File: src/rtl/prog_memory.sv
// Program memory with CPU/manual write ports and a burst loader.
// The loader FSM owns the array while busy; other writes are dropped then.
module prog_memory #(
    parameter int DATA_W   = 8,
    parameter int ADDR_W   = 4,
    parameter int READ_REG = 0
) (
    input  logic              clk,
    input  logic              rst,
    input  logic [DATA_W-1:0] bus,
    input  logic              MI,
    input  logic              WE,
    input  logic              SEL,
    input  logic              manual_WE,
    input  logic [ADDR_W-1:0] manual_addr,
    input  logic [DATA_W-1:0] manual_value,
    input  logic              load_start,
    input  logic [ADDR_W-1:0] load_base,
    input  logic              load_valid,
    input  logic [DATA_W-1:0] load_data,
    input  logic              load_last,
    output logic              load_ready,
    output logic              load_busy,
    output logic              load_done,
    output logic [ADDR_W-1:0] mar_out,
    output logic [DATA_W-1:0] mem_out
);

    localparam int DEPTH = 2 ** ADDR_W;

    typedef enum logic [1:0] {IDLE, LOAD, DONE} state_t;

    state_t            state;
    logic [ADDR_W-1:0] ptr;
    logic [ADDR_W-1:0] count;
    logic [DATA_W-1:0] mem [DEPTH];

    logic              accept;
    logic              wr_en;
    logic [ADDR_W-1:0] addr;
    logic [DATA_W-1:0] wr_data;

    assign accept = load_valid && load_ready;

    always_comb begin
        addr    = mar_out;
        wr_data = bus;
        wr_en   = WE;
        if (load_busy) begin
            addr    = ptr;
            wr_data = load_data;
            wr_en   = accept;
        end else if (SEL) begin
            addr    = manual_addr;
            wr_data = manual_value;
            wr_en   = manual_WE;
        end
    end

    always_ff @(posedge clk or negedge rst) begin
        if (!rst) begin
            mar_out <= '0;
        end else if (MI) begin
            mar_out <= bus[ADDR_W-1:0];
        end
    end

    // count is all-ones on the DEPTH-th beat, which forces termination
    always_ff @(posedge clk or negedge rst) begin
        if (!rst) begin
            state      <= IDLE;
            ptr        <= '0;
            count      <= '0;
            load_ready <= 1'b0;
            load_busy  <= 1'b0;
            load_done  <= 1'b0;
        end else begin
            case (state)
                IDLE: begin
                    if (load_start) begin
                        state      <= LOAD;
                        ptr        <= load_base;
                        count      <= '0;
                        load_ready <= 1'b1;
                        load_busy  <= 1'b1;
                    end
                end
                LOAD: begin
                    if (accept) begin
                        ptr   <= ptr + 1'b1;
                        count <= count + 1'b1;
                        if (load_last || count == '1) begin
                            state      <= DONE;
                            load_ready <= 1'b0;
                            load_done  <= 1'b1;
                        end
                    end
                end
                DONE: begin
                    state     <= IDLE;
                    load_busy <= 1'b0;
                    load_done <= 1'b0;
                end
                default: begin
                    state      <= IDLE;
                    load_ready <= 1'b0;
                    load_busy  <= 1'b0;
                    load_done  <= 1'b0;
                end
            endcase
        end
    end

    always_ff @(posedge clk) begin
        if (wr_en) begin
            mem[addr] <= wr_data;
        end
    end

    generate
        if (READ_REG != 0) begin : g_read_reg
            logic [DATA_W-1:0] rd_q;
            always_ff @(posedge clk or negedge rst) begin
                if (!rst) begin
                    rd_q <= '0;
                end else begin
                    rd_q <= mem[addr];
                end
            end
            assign mem_out = rd_q;
        end else begin : g_read_comb
            assign mem_out = mem[addr];
        end
    endgenerate

endmodule

File: config.mk
export PLATFORM = ihp-sg13g2
export DESIGN_NAME = prog_memory
export DESIGN_NICKNAME = d
export VERILOG_FILES = /design/src/rtl/prog_memory.sv
export SDC_FILE = /design/constraint.sdc
export NUM_CORES = 1
export LEC_CHECK = 0
export BUFFER_PORTS_ARGS = -buffer_cell sg13g2_buf_2
export CAP_MARGIN = 10
export CELL_PAD_IN_SITES_DETAIL_PLACEMENT = 0
export CELL_PAD_IN_SITES_GLOBAL_PLACEMENT = 2
export CORE_ASPECT_RATIO = 1.4
export CORE_UTILIZATION = 43
export DETAILED_ROUTE_END_ITERATION = 16
export PLACE_DENSITY_LB_ADDON = 0.1
export SLEW_MARGIN = 30
export SYNTH_ARGS = -nofsm -noshare
export SYNTH_HDL_FRONTEND = slang
export SYNTH_SLANG_ARGS = --single-unit
File: constraint.sdc
create_clock -name clk -period 1.82 [get_ports clk]
set_input_delay 0.364 -clock clk [delete_from_list [all_inputs] [get_ports clk]]
set_output_delay 0.364 -clock clk [all_outputs]
set_load 0.01 [all_outputs]
# [After elaboration in Yosys (flattened, before gate mapping)]
# Memory sizes are Yosys's and may differ from the RTL's.
# Index checks and enable logic that the tools add are counted.
[totals] reg_bits=17 ram_bits=128 in_bits=41 out_inout_bits=15 elab_cells=54 memories=1
[classes] add_sub_neg=2 eq_ne=6 mux=26 bitwise=3 reduce_logical=9
[memory_table] name="mem" words=16 word_bits=8 read_ports=1 rd_ports_with_merged_regs=0 write_ports=1 line="36" rtl="logic [DATA_W-1:0] mem [DEPTH];"
[ops] operator="4-bit 2-to-1 mux" count=6
[ops] operator="8-bit 2-to-1 mux" count=2
[ops] operator="4-bit case mux with 2 select lines" count=2
[ops] operator="1-bit 2-to-1 mux" count=9
[ops] operator="3-bit AND reduction" count=3
[ops] operator="4-bit by 1-bit adder with 4-bit output, second input constant" count=2
[ops] operator="2-bit 2-to-1 mux" count=3
[ops] operator="2-bit != test, second input constant" count=3
[ops] operator="4-bit == test, second input constant" count=1
[ops] operator="1-bit case mux with 2 select lines" count=2
[ops] operator="2-bit case mux with 2 select lines" count=1
[ops] operator="4-bit AND reduction" count=1
[ops] operator="1-bit inverter" count=3
[ops] operator="1-bit case mux with 3 select lines" count=1
[ops] operator="2-bit by 1-bit == test with 1-bit output, second input constant" count=1
[ops] operator="2-bit == test, second input constant" count=1
[ops] operator="2-bit zero test" count=1
[ops] operator="2-bit AND reduction" count=1
[ops] operator="2-bit nonzero test" count=1
[ops] operator="1-bit logical AND" count=1
[ops] operator="1-bit logical OR" count=1

# [Longest topological paths before layout]
# Gate-level depths: netlist of the first run.
[logic_depth] depth_word=5 mapped_depth=10 mapped_depth_nobuf=5

# [Worst setup path before layout of the first run]
# Ideal clock, no wire load.
[synth_path] path_kind="in2out" startpoint="input port SEL" endpoint="output port mem_out[0]" arrival_time_ns=1.294 t_required_ns=1.456 path_slack_ns=0.162 cell_stages=7 path_buffers=2 path_cell_list="mux2_1 -> o21ai_1 -> buf_4 -> buf_2 -> mux2_1 -> a221oi_1 -> or4_1"
[synth_via] elab_chain_len=3
[synth_rtl] item="start, declared" line="13" rtl="input logic SEL,"
[synth_rtl] item="4-bit 2-to-1 mux" line="53" rtl="end else if (SEL) begin"
[synth_rtl] item="4-bit 2-to-1 mux" line="49" rtl="if (load_busy) begin"
[synth_rtl] item="memory 16 x 8 bit"
[synth_rtl] item="end, declared" line="26" rtl="output logic [DATA_W-1:0] mem_out"
# No other way between the ends.

# [Worst setup path after layout of the first run]
[layout_path] startpoint="register mar_out[1]" endpoint="output port mem_out[5]"
[layout_via] elab_chain_len=3
[layout_rtl] item="start, declared" line="25" rtl="output logic [ADDR_W-1:0] mar_out,"
[layout_rtl] item="start signal, assigned" line="64" rtl="mar_out <= bus[ADDR_W-1:0];"
[layout_rtl] item="4-bit 2-to-1 mux" line="53"
[layout_rtl] item="4-bit 2-to-1 mux" line="49"
[layout_rtl] item="memory 16 x 8 bit"
# No other way between the ends.

==> run_summary.xml, run 1 <==
<?xml version="1.0" encoding="UTF-8"?>
<metrics>
  <group name="die">
    <metric name="ios" unit="">56</metric>
    <metric name="tapCellCount" unit="">0</metric>
    <metric name="placeableCoreArea" unit="µm²">31140</metric>
    <metric name="chipWidth" unit="µm">185.1</metric>
    <metric name="rows" unit="">55</metric>
    <metric name="dieHeight" unit="µm">245.2</metric>
    <metric name="dieArea" unit="µm²">45390</metric>
    <metric name="initial_core_util" unit="">0.4358</metric>
  </group>
  <group name="clock_network">
    <metric name="clkSlewWorstSetupHoldPaths" unit="ns">0.03</metric>
    <metric name="cts_htree_levels" unit="">5</metric>
    <metric name="tritoncts_num_sinks" unit="">145</metric>
    <metric name="clock_latency" unit="ns">0.37</metric>
    <metric name="cts_tree" unit="">done</metric>
    <metric name="postCtsHoldBufs" unit="">0</metric>
    <metric name="maximum_number_of_buffers_from_clock_root_to_sink" unit="">3</metric>
    <metric name="cts_made_buffers" unit="">49</metric>
    <metric name="ctsRootBufferMaster" unit="">buf_8</metric>
  </group>
  <group name="power_and_ir_drop">
    <metric name="combinationalPowerShare" unit="">0.337</metric>
    <metric name="power_frac_seq" unit="">0.422</metric>
    <metric name="power_switching_share" unit="">0.2613</metric>
    <metric name="clock_network_fraction_of_total_power" unit="">0.241</metric>
    <metric name="power_switching" unit="mW">4.106</metric>
    <metric name="power.density_cell_area" unit="nW/µm²">907.0</metric>
    <metric name="power.ir.vdd_worst" unit="V">0.01089</metric>
    <metric name="p_int" unit="mW">11.61</metric>
    <metric name="p_leak" unit="nW">991.2</metric>
  </group>
  <group name="worst_setup_path">
    <metric name="critPathKind" unit="">flop to primary output</metric>
    <metric name="rrSetupSlack" unit="ns">0.32</metric>
    <metric name="r2r_end" unit="">mem[11][4]</metric>
    <metric name="crit_arrival" unit="ns">1.66</metric>
    <metric name="timing.critical_path.buf_inv" unit="">3</metric>
    <metric name="worst_ep_required_time" unit="ns">1.46</metric>
    <metric name="path_cells" unit="">mux2_1 -&gt; o21ai_1 -&gt; buf_8 -&gt; buf_16 -&gt; mux2_1 -&gt; a221oi_1 -&gt; or4_1 -&gt; buf_2</metric>
    <metric name="delay_of_the_slowest_cell_on_the_worst_path" unit="ns">0.18</metric>
    <metric name="reg2reg_from" unit="">load_busy</metric>
    <metric name="crit_slowest_cell" unit="">dfrbpq_2</metric>
    <metric name="timing.reg2reg.worst_path_depth" unit="">9</metric>
    <metric name="worstSetupStartpointType" unit="">flop</metric>
    <metric name="critical_path_peak_fanout" unit="">7</metric>
    <metric name="critPathTopFamily" unit="">buffers and inverters</metric>
    <metric name="worst_path_most_repeated_cell" unit="">mux2_1</metric>
    <metric name="worst_setup_path_end_kind" unit="">primary output</metric>
  </group>
  <group name="grt">
    <metric name="grt_first_pass_wirelength" unit="µm">40180</metric>
    <metric name="pin_count_of_the_biggest_net_entering_global_routing" unit="">17</metric>
    <metric name="grt_antenna_before_repair" unit="">0</metric>
    <metric name="first_global_vias" unit="">5832</metric>
    <metric name="grt_usage" unit="">0.07859</metric>
    <metric name="overflow" unit="">0</metric>
  </group>
  <group name="yosys">
    <metric name="netlist.top_cell.by_area" unit="">dfrbpq_1</metric>
    <metric name="synth_area" unit="µm²">13570</metric>
    <metric name="syn_area_per_cell" unit="µm²">20.13</metric>
    <metric name="postSynthCellCount" unit="">674</metric>
    <metric name="synth_largest_type_area_fraction" unit="">0.5235</metric>
    <metric name="yosys_register_bits" unit="">145</metric>
    <metric name="synth_seq_area_share" unit="">0.5235</metric>
    <metric name="synthTopCellsByArea" unit="">dfrbpq_1, mux2_1, a221oi_1</metric>
    <metric name="synth.distinct_cells" unit="">27</metric>
    <metric name="yosysWarningCount" unit="">1</metric>
  </group>
  <group name="sta">
    <metric name="slew_headroom" unit="">0.9044</metric>
    <metric name="finalClockSkew" unit="ns">0.005265</metric>
    <metric name="grt_setup_unrepaired" unit="">true</metric>
    <metric name="slew_violations" unit="">0</metric>
    <metric name="worstMarginPinSlew" unit="ns">0.2396</metric>
    <metric name="fanout_violations" unit="">1</metric>
    <metric name="finalSetupViolations" unit="">8</metric>
    <metric name="post-route-min-period" unit="ns">2.026</metric>
    <metric name="postLayoutSetupSlackWorst" unit="ns">-0.2063</metric>
    <metric name="timing_hold_violations_final" unit="">0</metric>
    <metric name="achievable-frequency" unit="GHz">0.4935</metric>
    <metric name="layout_worst_path_cycle_share" unit="">1.113</metric>
  </group>
  <group name="placed_design">
    <metric name="dp_cells" unit="">901</metric>
    <metric name="total_half_perimeter_wirelength_after_legalization_and_detailed_placement" unit="µm">20430</metric>
    <metric name="place.gp.congestion" unit="">0.5764</metric>
    <metric name="portBuffers" unit="">55</metric>
  </group>
  <group name="layout">
    <metric name="num-nets-final" unit="">997</metric>
    <metric name="fillerInstances" unit="">1652</metric>
    <metric name="area_delta_synth_final" unit="%">27.66</metric>
    <metric name="final_std_cells_w_o_fill" unit="">969</metric>
    <metric name="antenna-diode-count" unit="">0</metric>
    <metric name="utilization" unit="">0.5564</metric>
    <metric name="layout-drive-gt1-share" unit="">0.1920</metric>
  </group>
  <group name="routing">
    <metric name="routed_via_density" unit="">5.644</metric>
    <metric name="routed_wirelength" unit="µm">26170</metric>
    <metric name="wl_metal3" unit="µm">11110</metric>
    <metric name="wl_per_cell" unit="µm">27.00</metric>
    <metric name="routedLengthmetal2" unit="µm">14420</metric>
    <metric name="detailedRoute.firstPassIterationCount" unit="">4</metric>
    <metric name="drt.antenna.violating_nets" unit="">0</metric>
    <metric name="metal4_routed_wirelength" unit="µm">629</metric>
    <metric name="initialDrtViolationCount" unit="">233</metric>
    <metric name="vias" unit="">5469</metric>
    <metric name="detail_route.drc_violations" unit="">0</metric>
  </group>
  <group name="run_status">
    <metric name="failing_checks" unit="">fanout limit, setup timing</metric>
    <metric name="outcome" unit="">finished, violations left</metric>
  </group>
  <group name="worst_hold_path">
    <metric name="min_path_type" unit="">input pin to async pin</metric>
  </group>
  <group name="job">
    <metric name="drv.max_cap_violation_count" unit="">0</metric>
  </group>
</metrics>
-- worst max-delay path by stage --
stage          startpoint  slack (ns)  cells past startpoint    endpoint
6_report       mar_out[1]       -0.21                      8  mem_out[5]
5_1_grt        mar_out[1]       -0.34                      8  mem_out[2]
4_1_cts        mar_out[1]       -0.26                      8  mem_out[6]
3_5_place_dp          SEL       -0.24                     11  mem_out[1]
3_3_place_gp          SEL       -0.20                      9  mem_out[5]
2_1_floorplan         SEL        0.16                      7  mem_out[0]
-- power groups by stage --
stage / Combinational, mW / Sequential (mW) / Clock, mW
after global routing: 5.79 / 6.74 / 4.00
after global placement: 5.10 / 6.64 / 0
final: 5.30 / 6.63 / 3.78
after floorplan: 3.31 / 6.47 / 0
after detailed placement: 5.17 / 6.68 / 0
after CTS: 5.34 / 6.65 / 3.82
-- layout make-up --
cell class	instances	area, µm²	area share
repair buffers	167	1985	0.1146
multi-input cells	397	5342	0.3083
tie cells	128	929.0	0.05362
inverters	68	375.6	0.02168
flip-flops and latches	145	7107	0.4102
clock inverters	15	81.65	0.004713
clock buffers	49	1504	0.08682
-- cell usage after synthesis --
master,number
and3_1,1
mux2_1,171
nor2_1,11
and2_1,5
inv_4,1
a21oi_1,47
a22oi_1,2
inv_1,67
buf_8,13
dfrbpq_1,145
or4_1,8
nand2_1,50
tiehi,1
buf_4,6
o21ai_1,25
nand2_2,2
nand2b_2,1
nand3_1,8
nand4_1,1
a221oi_1,32
nand2b_1,6
a21o_1,5
a21oi_2,4
buf_2,21
nor2_2,8
nor2b_1,10
buf_1,23
-- worst reg2reg max path, stage delays in order (launching register included) --
cell and delay (ns):
dfrbpq_2 0.22, buf_4 0.12, and2_1 0.10, a21oi_2 0.06, buf_8 0.12, buf_1 0.10, nand2b_2 0.17, nor2_1 0.11
buf_1 0.18, mux2_1 0.19
-- sequential cells by signal, indices dropped and copies added, names as in the netlist --
register    count
mem           128
count           4
mar_out         4
ptr             4
state           2
load_busy       1
load_done       1
load_ready      1
-- per-stage QoR --
step	power [mW]	cell area, µm²	hold slack, ns	setup TNS [ns]	setup WS [ns]
after CTS	15.81	17300	0.1834	-1.856	-0.2553
after detailed placement	11.85	15610	0.3007	-3.810	-0.2372
final	15.71	17320	0.1890	-1.522	-0.2063
after floorplan	9.789	14490	0.2703	0	0.1621
after global placement	11.74	15610	0.2896	-2.761	-0.1973
after global routing	16.53	17320	0.1665	-2.486	-0.3391
-- kinds of logic (layout without fill, tap and decap cells) --
group	count (synthesis)	count (layout)	synth area share
AOI/OAI and AO/OA	115	115	0.09292
and+or+nand+nor	111	111	0.07140
buffers and inverters	131	299	0.08303
other	1	128	0.0005348
DFF	145	145	0.5235
muxes	171	171	0.2286
-- cell usage in the layout (no fill, tap or decap), drive strengths merged --
| cell type | n |
|---|---|
| mux2 | 171 |
| a22oi | 2 |
| dfrbpq | 145 |
| or4 | 8 |
| a21oi | 51 |
| inv | 83 |
| a221oi | 32 |
| and2 | 5 |
| nand2b | 7 |
| nand3 | 8 |
| nand2 | 52 |
| tiehi | 128 |
| and3 | 1 |
| buf | 216 |
| nor2b | 10 |
| o21ai | 25 |
| nand4 | 1 |
| nor2 | 19 |
| a21o | 5 |
-- repair_timing --
action,in CTS,in global routing
pin swaps,10,11
resized for setup,15,3
setup endpoints to repair,8,8
setup buffers,2,2
-- routing by layer --
| layer | up-vias | share of wire | track usage |
|---|---|---|---|
| Metal2 | 2465 | 0.55 | 0.2002 |
| Metal1 | 2900 | - | - |
| Metal5 | - | 0.00031 | 0 |
| Metal3 | 102 | 0.42 | 0.1209 |
| Metal4 | 2 | 0.024 | 0 |
Note: power is estimated with default switching activity, not from simulation.
==> inputs of run 2 (changes only) <==
==> constraint.sdc (replaced) <==
create_clock -name clk -period 1.9 [get_ports clk]
set_input_delay 0.38 -clock clk [delete_from_list [all_inputs] [get_ports clk]]
set_output_delay 0.38 -clock clk [all_outputs]
set_load 0.01 [all_outputs]
==> run 2 against run 1 <==
Effect of this change:
- the flow still finishes with violations (fanout limit, setup timing)
- clock power decreased by 4%
- die area unchanged
- wire length down 0.11%
- clock skew increased by 0.0049 ns
- worst setup slack gained 0.046 ns
- clock-buffer cell count unchanged
- cell area decreased by 0.93%
- largest cell class unchanged
==> run_summary.xml, run 2 (same netlist as run 1, synthesis figures left out) <==
<?xml version="1.0" encoding="UTF-8"?>
<metrics>
  <group name="worst_setup_path">
    <metric name="worst_setup_path_end_kind" unit="">primary output</metric>
    <metric name="path_cells" unit="">mux2_1 -&gt; o21ai_1 -&gt; buf_8 -&gt; buf_8 -&gt; mux2_1 -&gt; a221oi_1 -&gt; or4_1 -&gt; buf_2</metric>
    <metric name="crit_slowest_cell" unit="">or4_1</metric>
    <metric name="crit_arrival" unit="ns">1.68</metric>
    <metric name="critPathKind" unit="">flop to primary output</metric>
    <metric name="worstSetupStartpointType" unit="">flop</metric>
    <metric name="worst_ep_required_time" unit="ns">1.52</metric>
    <metric name="delay_of_the_slowest_cell_on_the_worst_path" unit="ns">0.20</metric>
    <metric name="critical_path_peak_fanout" unit="">8</metric>
  </group>
  <group name="grt">
    <metric name="grt_usage" unit="">0.07940</metric>
    <metric name="grt_first_pass_wirelength" unit="µm">40850</metric>
    <metric name="grt_antenna_before_repair" unit="">0</metric>
    <metric name="overflow" unit="">0</metric>
    <metric name="first_global_vias" unit="">5921</metric>
    <metric name="pin_count_of_the_biggest_net_entering_global_routing" unit="">17</metric>
  </group>
  <group name="power_and_ir_drop">
    <metric name="p_leak" unit="nW">990.0</metric>
    <metric name="power.density_cell_area" unit="nW/µm²">874.0</metric>
    <metric name="power.ir.vdd_worst" unit="V">0.01782</metric>
  </group>
  <group name="layout">
    <metric name="num-nets-final" unit="">990</metric>
    <metric name="final_common_cell" unit="">mux2_1</metric>
    <metric name="layout-drive-gt1-share" unit="">0.1954</metric>
    <metric name="largest-register" unit="">mem</metric>
    <metric name="area_delta_synth_final" unit="%">26.47</metric>
    <metric name="utilization" unit="">0.5512</metric>
    <metric name="largest_register_ffs" unit="">128</metric>
    <metric name="antenna-diode-count" unit="">0</metric>
    <metric name="layout_common_cells" unit="">mux2_1, dfrbpq_1, tiehi</metric>
  </group>
  <group name="placed_design">
    <metric name="portBuffers" unit="">55</metric>
    <metric name="place.gp.congestion" unit="">0.5833</metric>
    <metric name="detailedPlace.worstSlack" unit="ns">-0.1371</metric>
    <metric name="total_half_perimeter_wirelength_after_legalization_and_detailed_placement" unit="µm">20460</metric>
  </group>
  <group name="sta">
    <metric name="post-route-min-period" unit="ns">2.060</metric>
    <metric name="finalSetupViolations" unit="">8</metric>
    <metric name="postLayoutSetupSlackWorst" unit="ns">-0.1599</metric>
    <metric name="timing_hold_violations_final" unit="">0</metric>
    <metric name="grt_setup_unrepaired" unit="">true</metric>
    <metric name="layout_worst_path_cycle_share" unit="">1.084</metric>
    <metric name="slew_violations" unit="">0</metric>
    <metric name="achievable-frequency" unit="GHz">0.4855</metric>
    <metric name="worstMarginPinSlew" unit="ns">0.2946</metric>
    <metric name="fanout_violations" unit="">1</metric>
    <metric name="finalClockSkew" unit="ns">0.01015</metric>
    <metric name="slew_headroom" unit="">0.8825</metric>
  </group>
  <group name="clock_network">
    <metric name="tritoncts_num_sinks" unit="">145</metric>
    <metric name="clock_latency" unit="ns">0.37</metric>
    <metric name="postCtsHoldBufs" unit="">0</metric>
    <metric name="ctsRootBufferMaster" unit="">buf_8</metric>
    <metric name="cts_made_buffers" unit="">49</metric>
    <metric name="maximum_number_of_buffers_from_clock_root_to_sink" unit="">3</metric>
    <metric name="cts_htree_levels" unit="">5</metric>
    <metric name="cts_tree" unit="">done</metric>
    <metric name="clkSlewWorstSetupHoldPaths" unit="ns">0.02</metric>
  </group>
  <group name="die">
    <metric name="placeableCoreArea" unit="µm²">31140</metric>
    <metric name="dieHeight" unit="µm">245.2</metric>
    <metric name="rows" unit="">55</metric>
    <metric name="ios" unit="">56</metric>
    <metric name="tapCellCount" unit="">0</metric>
    <metric name="chipWidth" unit="µm">185.1</metric>
    <metric name="dieArea" unit="µm²">45390</metric>
    <metric name="initial_core_util" unit="">0.4358</metric>
  </group>
  <group name="routing">
    <metric name="wl_per_cell" unit="µm">27.17</metric>
    <metric name="routedLengthmetal2" unit="µm">14820</metric>
    <metric name="detail_route.drc_violations" unit="">0</metric>
    <metric name="detailedRoute.firstPassIterationCount" unit="">4</metric>
    <metric name="initialDrtViolationCount" unit="">242</metric>
    <metric name="wl_metal3" unit="µm">11000</metric>
    <metric name="vias" unit="">5409</metric>
    <metric name="routed_via_density" unit="">5.623</metric>
    <metric name="metal4_routed_wirelength" unit="µm">322</metric>
    <metric name="drt.antenna.violating_nets" unit="">0</metric>
    <metric name="routed_wirelength" unit="µm">26140</metric>
    <metric name="highest-signal-layer" unit="">Metal4</metric>
  </group>
  <group name="job">
    <metric name="drv.max_cap_violation_count" unit="">0</metric>
  </group>
  <group name="run_status">
    <metric name="failing_checks" unit="">fanout limit, setup timing</metric>
    <metric name="outcome" unit="">finished, violations left</metric>
  </group>
  <group name="worst_hold_path">
    <metric name="min_path_type" unit="">input pin to async pin</metric>
  </group>
</metrics>
[run 2: cell count changes in the layout (fill, tap and decap cells not counted), sizes merged]
cell	before	now
buf	216	209
[run 2: power by group]
| group | internal (mW) | switching (mW) |
|---|---|---|
| clock | 2.52 | 1.11 |
| combinational | 2.66 | 2.36 |
| sequential | 5.89 | 0.466 |
| total | 11.1 | 3.93 |
[run 2: critical path, delay by kind of cell (launching register included)]
| kind | cells | cell delay [ns] |
|---|---|---|
| DFF | 1 | 0.18 |
| buffers and inverters | 3 | 0.35 |
| and+or+nand+nor | 1 | 0.20 |
| AOI/OAI and AO/OA | 2 | 0.30 |
| muxes | 2 | 0.29 |
[run 2: timing repair]
item                                    4_1_cts  5_1_grt
pin swaps                                    18       12
endpoints found under the setup margin        8        8
gates resized for setup                      11        4
setup buffers                                 1        2
[run 2: per-stage QoR]
step / hold slack, ns / area (µm²) / setup TNS (ns) / total power [mW] / instances
2_1_floorplan: 0.2703 / 14490 / 0 / 9.377 / 801
3_3_place_gp: 0.2894 / 15450 / -0.9398 / 11.17 / 895
3_5_place_dp: 0.3053 / 15450 / -0.9785 / 11.29 / 895
4_1_cts: 0.1898 / 17130 / -1.390 / 15.08 / 960
5_1_grt: 0.1835 / 17160 / -1.978 / 15.78 / 962
6_report: 0.2024 / 17160 / -0.9845 / 15.00 / 962
[run 2: cell type report]
cell class / count / area [µm²]
clock buffers: 49 / 1504
inverters: 68 / 375.6
repair buffers: 160 / 1818
fillers: 1705 / 13970
multi-input cells: 397 / 5347
clock inverters: 15 / 81.65
flip-flops and latches: 145 / 7107
tie cells: 128 / 929.0
[run 2: routing by layer]
| layer | vias to the layer above | global-route usage |
|---|---|---|
| Metal5 | - | 0 |
| Metal4 | 0 | 0 |
| Metal3 | 73 | 0.1231 |
| Metal2 | 2464 | 0.2011 |
| Metal1 | 2872 | - |
[run 2: worst paths after layout]
check / depth (start not counted) / slack, ns / endpoint / start
worst max-delay path: 8 / -0.16 / mem_out[5] / mar_out[1]
worst min-delay path: 1 / 0.20 / load_busy / rst
worst max register to register: 8 / 0.29 / mem[9][1] / mar_out[1]
worst min register to register: 1 / 0.31 / mem[5][7] / mem[5][7]
max in group asynchronous: 2 / 1.41 / ptr[3] / rst
min in group clk: 2 / 0.22 / mar_out[2] / bus[2]
==> inputs of run 3 (changes only) <==
--- a/config.mk
+++ b/config.mk
@@ -12,7 +12,7 @@
 export CORE_ASPECT_RATIO = 1.4
 export CORE_UTILIZATION = 43
 export DETAILED_ROUTE_END_ITERATION = 16
-export PLACE_DENSITY_LB_ADDON = 0.1
+export PLACE_DENSITY = 0.8
 export SLEW_MARGIN = 30
 export SYNTH_ARGS = -nofsm -noshare
 export SYNTH_HDL_FRONTEND = slang
==> run 3 against run 2 <==
Effect of this change:
- the flow still finishes with violations (fanout limit, setup timing)
- critical path type unchanged
- highest routed layer unchanged
- worst hold slack improved by 0.013 ns
- largest power group unchanged
- sequential share of layout area is 0.17 points higher
- via count grew 0.70%
==> run_summary.xml, run 3 (same netlist as run 1, synthesis figures left out) <==
<?xml version="1.0" encoding="UTF-8"?>
<metrics>
  <group name="worst_hold_path">
    <metric name="holdPathEnd" unit="">mar_out[2]</metric>
    <metric name="min_path_type" unit="">input pin to flop</metric>
    <metric name="worst_hold_startpoint" unit="">bus[2]</metric>
    <metric name="cell_count_of_the_worst_hold_path" unit="">2</metric>
  </group>
  <group name="sta">
    <metric name="postLayoutSetupSlackWorst" unit="ns">-0.1404</metric>
    <metric name="achievable-frequency" unit="GHz">0.4901</metric>
    <metric name="layout_worst_path_cycle_share" unit="">1.074</metric>
    <metric name="slew_headroom" unit="">0.7843</metric>
    <metric name="finalClockSkew" unit="ns">0.009731</metric>
    <metric name="post-route-min-period" unit="ns">2.040</metric>
    <metric name="timing_hold_violations_final" unit="">0</metric>
    <metric name="finalSetupViolations" unit="">8</metric>
    <metric name="fanout_violations" unit="">1</metric>
    <metric name="slew_violations" unit="">0</metric>
    <metric name="grt_setup_unrepaired" unit="">true</metric>
    <metric name="worstMarginPinSlew" unit="ns">0.5408</metric>
  </group>
  <group name="grt">
    <metric name="first_global_vias" unit="">5893</metric>
    <metric name="pin_count_of_the_biggest_net_entering_global_routing" unit="">17</metric>
    <metric name="overflow" unit="">0</metric>
    <metric name="grt_antenna_before_repair" unit="">0</metric>
    <metric name="grt_usage" unit="">0.07808</metric>
    <metric name="grt_first_pass_wirelength" unit="µm">40160</metric>
  </group>
  <group name="worst_setup_path">
    <metric name="r2r_end" unit="">mem[0][7]</metric>
    <metric name="critPathTopFamily" unit="">buffers and inverters</metric>
    <metric name="timing.reg2reg.worst_path_depth" unit="">10</metric>
    <metric name="cp.depth" unit="">8</metric>
    <metric name="reg2reg_from" unit="">mar_out[1]</metric>
    <metric name="worst_setup_path_end_kind" unit="">primary output</metric>
    <metric name="critical_path.startpoint" unit="">mar_out[1]</metric>
    <metric name="crit_arrival" unit="ns">1.66</metric>
    <metric name="delay_of_the_slowest_cell_on_the_worst_path" unit="ns">0.18</metric>
    <metric name="worstSetupStartpointType" unit="">flop</metric>
    <metric name="critPathKind" unit="">flop to primary output</metric>
    <metric name="path_cells" unit="">mux2_1 -&gt; o21ai_1 -&gt; buf_2 -&gt; buf_8 -&gt; mux2_1 -&gt; a221oi_1 -&gt; or4_1 -&gt; buf_2</metric>
    <metric name="crit_slowest_cell" unit="">dfrbpq_2</metric>
    <metric name="timing.critical_path.buf_inv" unit="">3</metric>
    <metric name="rrSetupSlack" unit="ns">0.27</metric>
    <metric name="worst_ep_required_time" unit="ns">1.52</metric>
    <metric name="critical_path_peak_fanout" unit="">8</metric>
  </group>
  <group name="placed_design">
    <metric name="portBuffers" unit="">55</metric>
    <metric name="dp_cells" unit="">886</metric>
    <metric name="total_half_perimeter_wirelength_after_legalization_and_detailed_placement" unit="µm">19680</metric>
    <metric name="place.gp.congestion" unit="">0.5645</metric>
    <metric name="detailedPlace.worstSlack" unit="ns">-0.1352</metric>
    <metric name="detailed_place.area" unit="µm²">15330</metric>
  </group>
  <group name="layout">
    <metric name="final_std_cells_w_o_fill" unit="">959</metric>
    <metric name="largest_register_ffs" unit="">128</metric>
    <metric name="layout_common_cells" unit="">mux2_1, dfrbpq_1, tiehi</metric>
    <metric name="antenna-diode-count" unit="">0</metric>
    <metric name="area_delta_synth_final" unit="%">25.95</metric>
    <metric name="largest-register" unit="">mem</metric>
    <metric name="layout-drive-gt1-share" unit="">0.1887</metric>
    <metric name="num-nets-final" unit="">987</metric>
    <metric name="final_common_cell" unit="">mux2_1</metric>
    <metric name="finalInstanceArea" unit="µm²">17090</metric>
  </group>
  <group name="power_and_ir_drop">
    <metric name="power.ir.vdd_worst" unit="V">0.01071</metric>
    <metric name="power_switching_share" unit="">0.2595</metric>
    <metric name="combinationalPowerShare" unit="">0.330</metric>
    <metric name="power_switching" unit="mW">3.860</metric>
    <metric name="clock_network_fraction_of_total_power" unit="">0.243</metric>
    <metric name="power.density_cell_area" unit="nW/µm²">870.1</metric>
    <metric name="p_int" unit="mW">11.01</metric>
    <metric name="power_frac_seq" unit="">0.427</metric>
    <metric name="p_leak" unit="nW">998.2</metric>
  </group>
  <group name="clock_network">
    <metric name="maximum_number_of_buffers_from_clock_root_to_sink" unit="">3</metric>
    <metric name="tritoncts_num_sinks" unit="">145</metric>
    <metric name="clock_latency" unit="ns">0.38</metric>
    <metric name="cts_htree_levels" unit="">5</metric>
    <metric name="clkSlewWorstSetupHoldPaths" unit="ns">0.02</metric>
    <metric name="postCtsHoldBufs" unit="">0</metric>
    <metric name="cts_tree" unit="">done</metric>
    <metric name="cts_made_buffers" unit="">49</metric>
    <metric name="ctsRootBufferMaster" unit="">buf_8</metric>
  </group>
  <group name="routing">
    <metric name="drt.antenna.violating_nets" unit="">0</metric>
    <metric name="initialDrtViolationCount" unit="">255</metric>
    <metric name="vias" unit="">5447</metric>
    <metric name="detail_route.drc_violations" unit="">0</metric>
    <metric name="wl_per_cell" unit="µm">26.76</metric>
    <metric name="routed_via_density" unit="">5.680</metric>
    <metric name="detailedRoute.firstPassIterationCount" unit="">4</metric>
    <metric name="routed_wirelength" unit="µm">25670</metric>
  </group>
  <group name="die">
    <metric name="ios" unit="">56</metric>
    <metric name="tapCellCount" unit="">0</metric>
    <metric name="initial_core_util" unit="">0.4358</metric>
    <metric name="placeableCoreArea" unit="µm²">31140</metric>
    <metric name="rows" unit="">55</metric>
    <metric name="dieHeight" unit="µm">245.2</metric>
    <metric name="chipWidth" unit="µm">185.1</metric>
    <metric name="dieArea" unit="µm²">45390</metric>
  </group>
  <group name="run_status">
    <metric name="outcome" unit="">finished, violations left</metric>
    <metric name="failing_checks" unit="">fanout limit, setup timing</metric>
  </group>
  <group name="job">
    <metric name="drv.max_cap_violation_count" unit="">0</metric>
  </group>
</metrics>
## run 3: changes by cell type in the layout (fill, tap and decap cells not counted), sizes merged
cell,before,now
buf,209,206
## run 3: how the worst max path moves through the flow
stage          slack, ns          to
6_report           -0.14  mem_out[7]
3_3_place_gp        -0.1  mem_out[0]
2_1_floorplan       0.21  mem_out[0]
4_1_cts            -0.21  mem_out[5]
3_5_place_dp       -0.14  mem_out[7]
5_1_grt            -0.28  mem_out[5]
## run 3: timing repair
action	CTS	global route
endpoints found under the setup margin	8	8
setup buffers	8	1
resized for setup	16	2
pin swaps	15	9
## run 3: layout make-up
cell class                      count  area (µm²)
Fill cell                        1680       14040
Sequential cell                   145        7107
Multi-Input combinational cell    397        5338
Timing Repair Buffer              157        1756
Clock buffer                       49        1504
Tie cell                          128       929.0
Inverter                           68       375.6
Clock inverter                     15       81.65
## run 3: metrics by stage
step	power (mW)	setup TNS, ns	hold WS [ns]	util
floorplan	9.377	0	0.2703	-
global placement	11.00	-0.6491	0.2887	0.4922
detailed placement	11.11	-0.7864	0.2993	0.4922
CTS	14.95	-1.482	0.1959	0.5483
global route	15.65	-2.151	0.1875	0.5490
finish	14.87	-0.9215	0.2156	0.5490
## run 3: worst register-to-register path, delay by kind of cell (launching register included)
kind            cells  stage delay [ns]
buf+inv             5             0.65
mux                 2             0.33
simple gates        2             0.22
flops               1             0.18
compound gates      1             0.13
## run 3: power groups by stage
stage / registers, mW / clock network (mW) / logic, mW
final: 6.35 / 3.62 / 4.90
after global routing: 6.46 / 3.81 / 5.38
after floorplan: 6.20 / 0 / 3.17
after detailed placement: 6.39 / 0 / 4.72
after global placement: 6.35 / 0 / 4.65
after CTS: 6.36 / 3.65 / 4.94
## run 3: layer usage
metal   global-route usage  wire length [µm]  vias to the layer above
Metal1                   -                 -                     2878
Metal2              0.1991             14290                     2493
Metal5                   0                 0                        -
Metal4                   0               415                        0
Metal3              0.1199             10960                       76
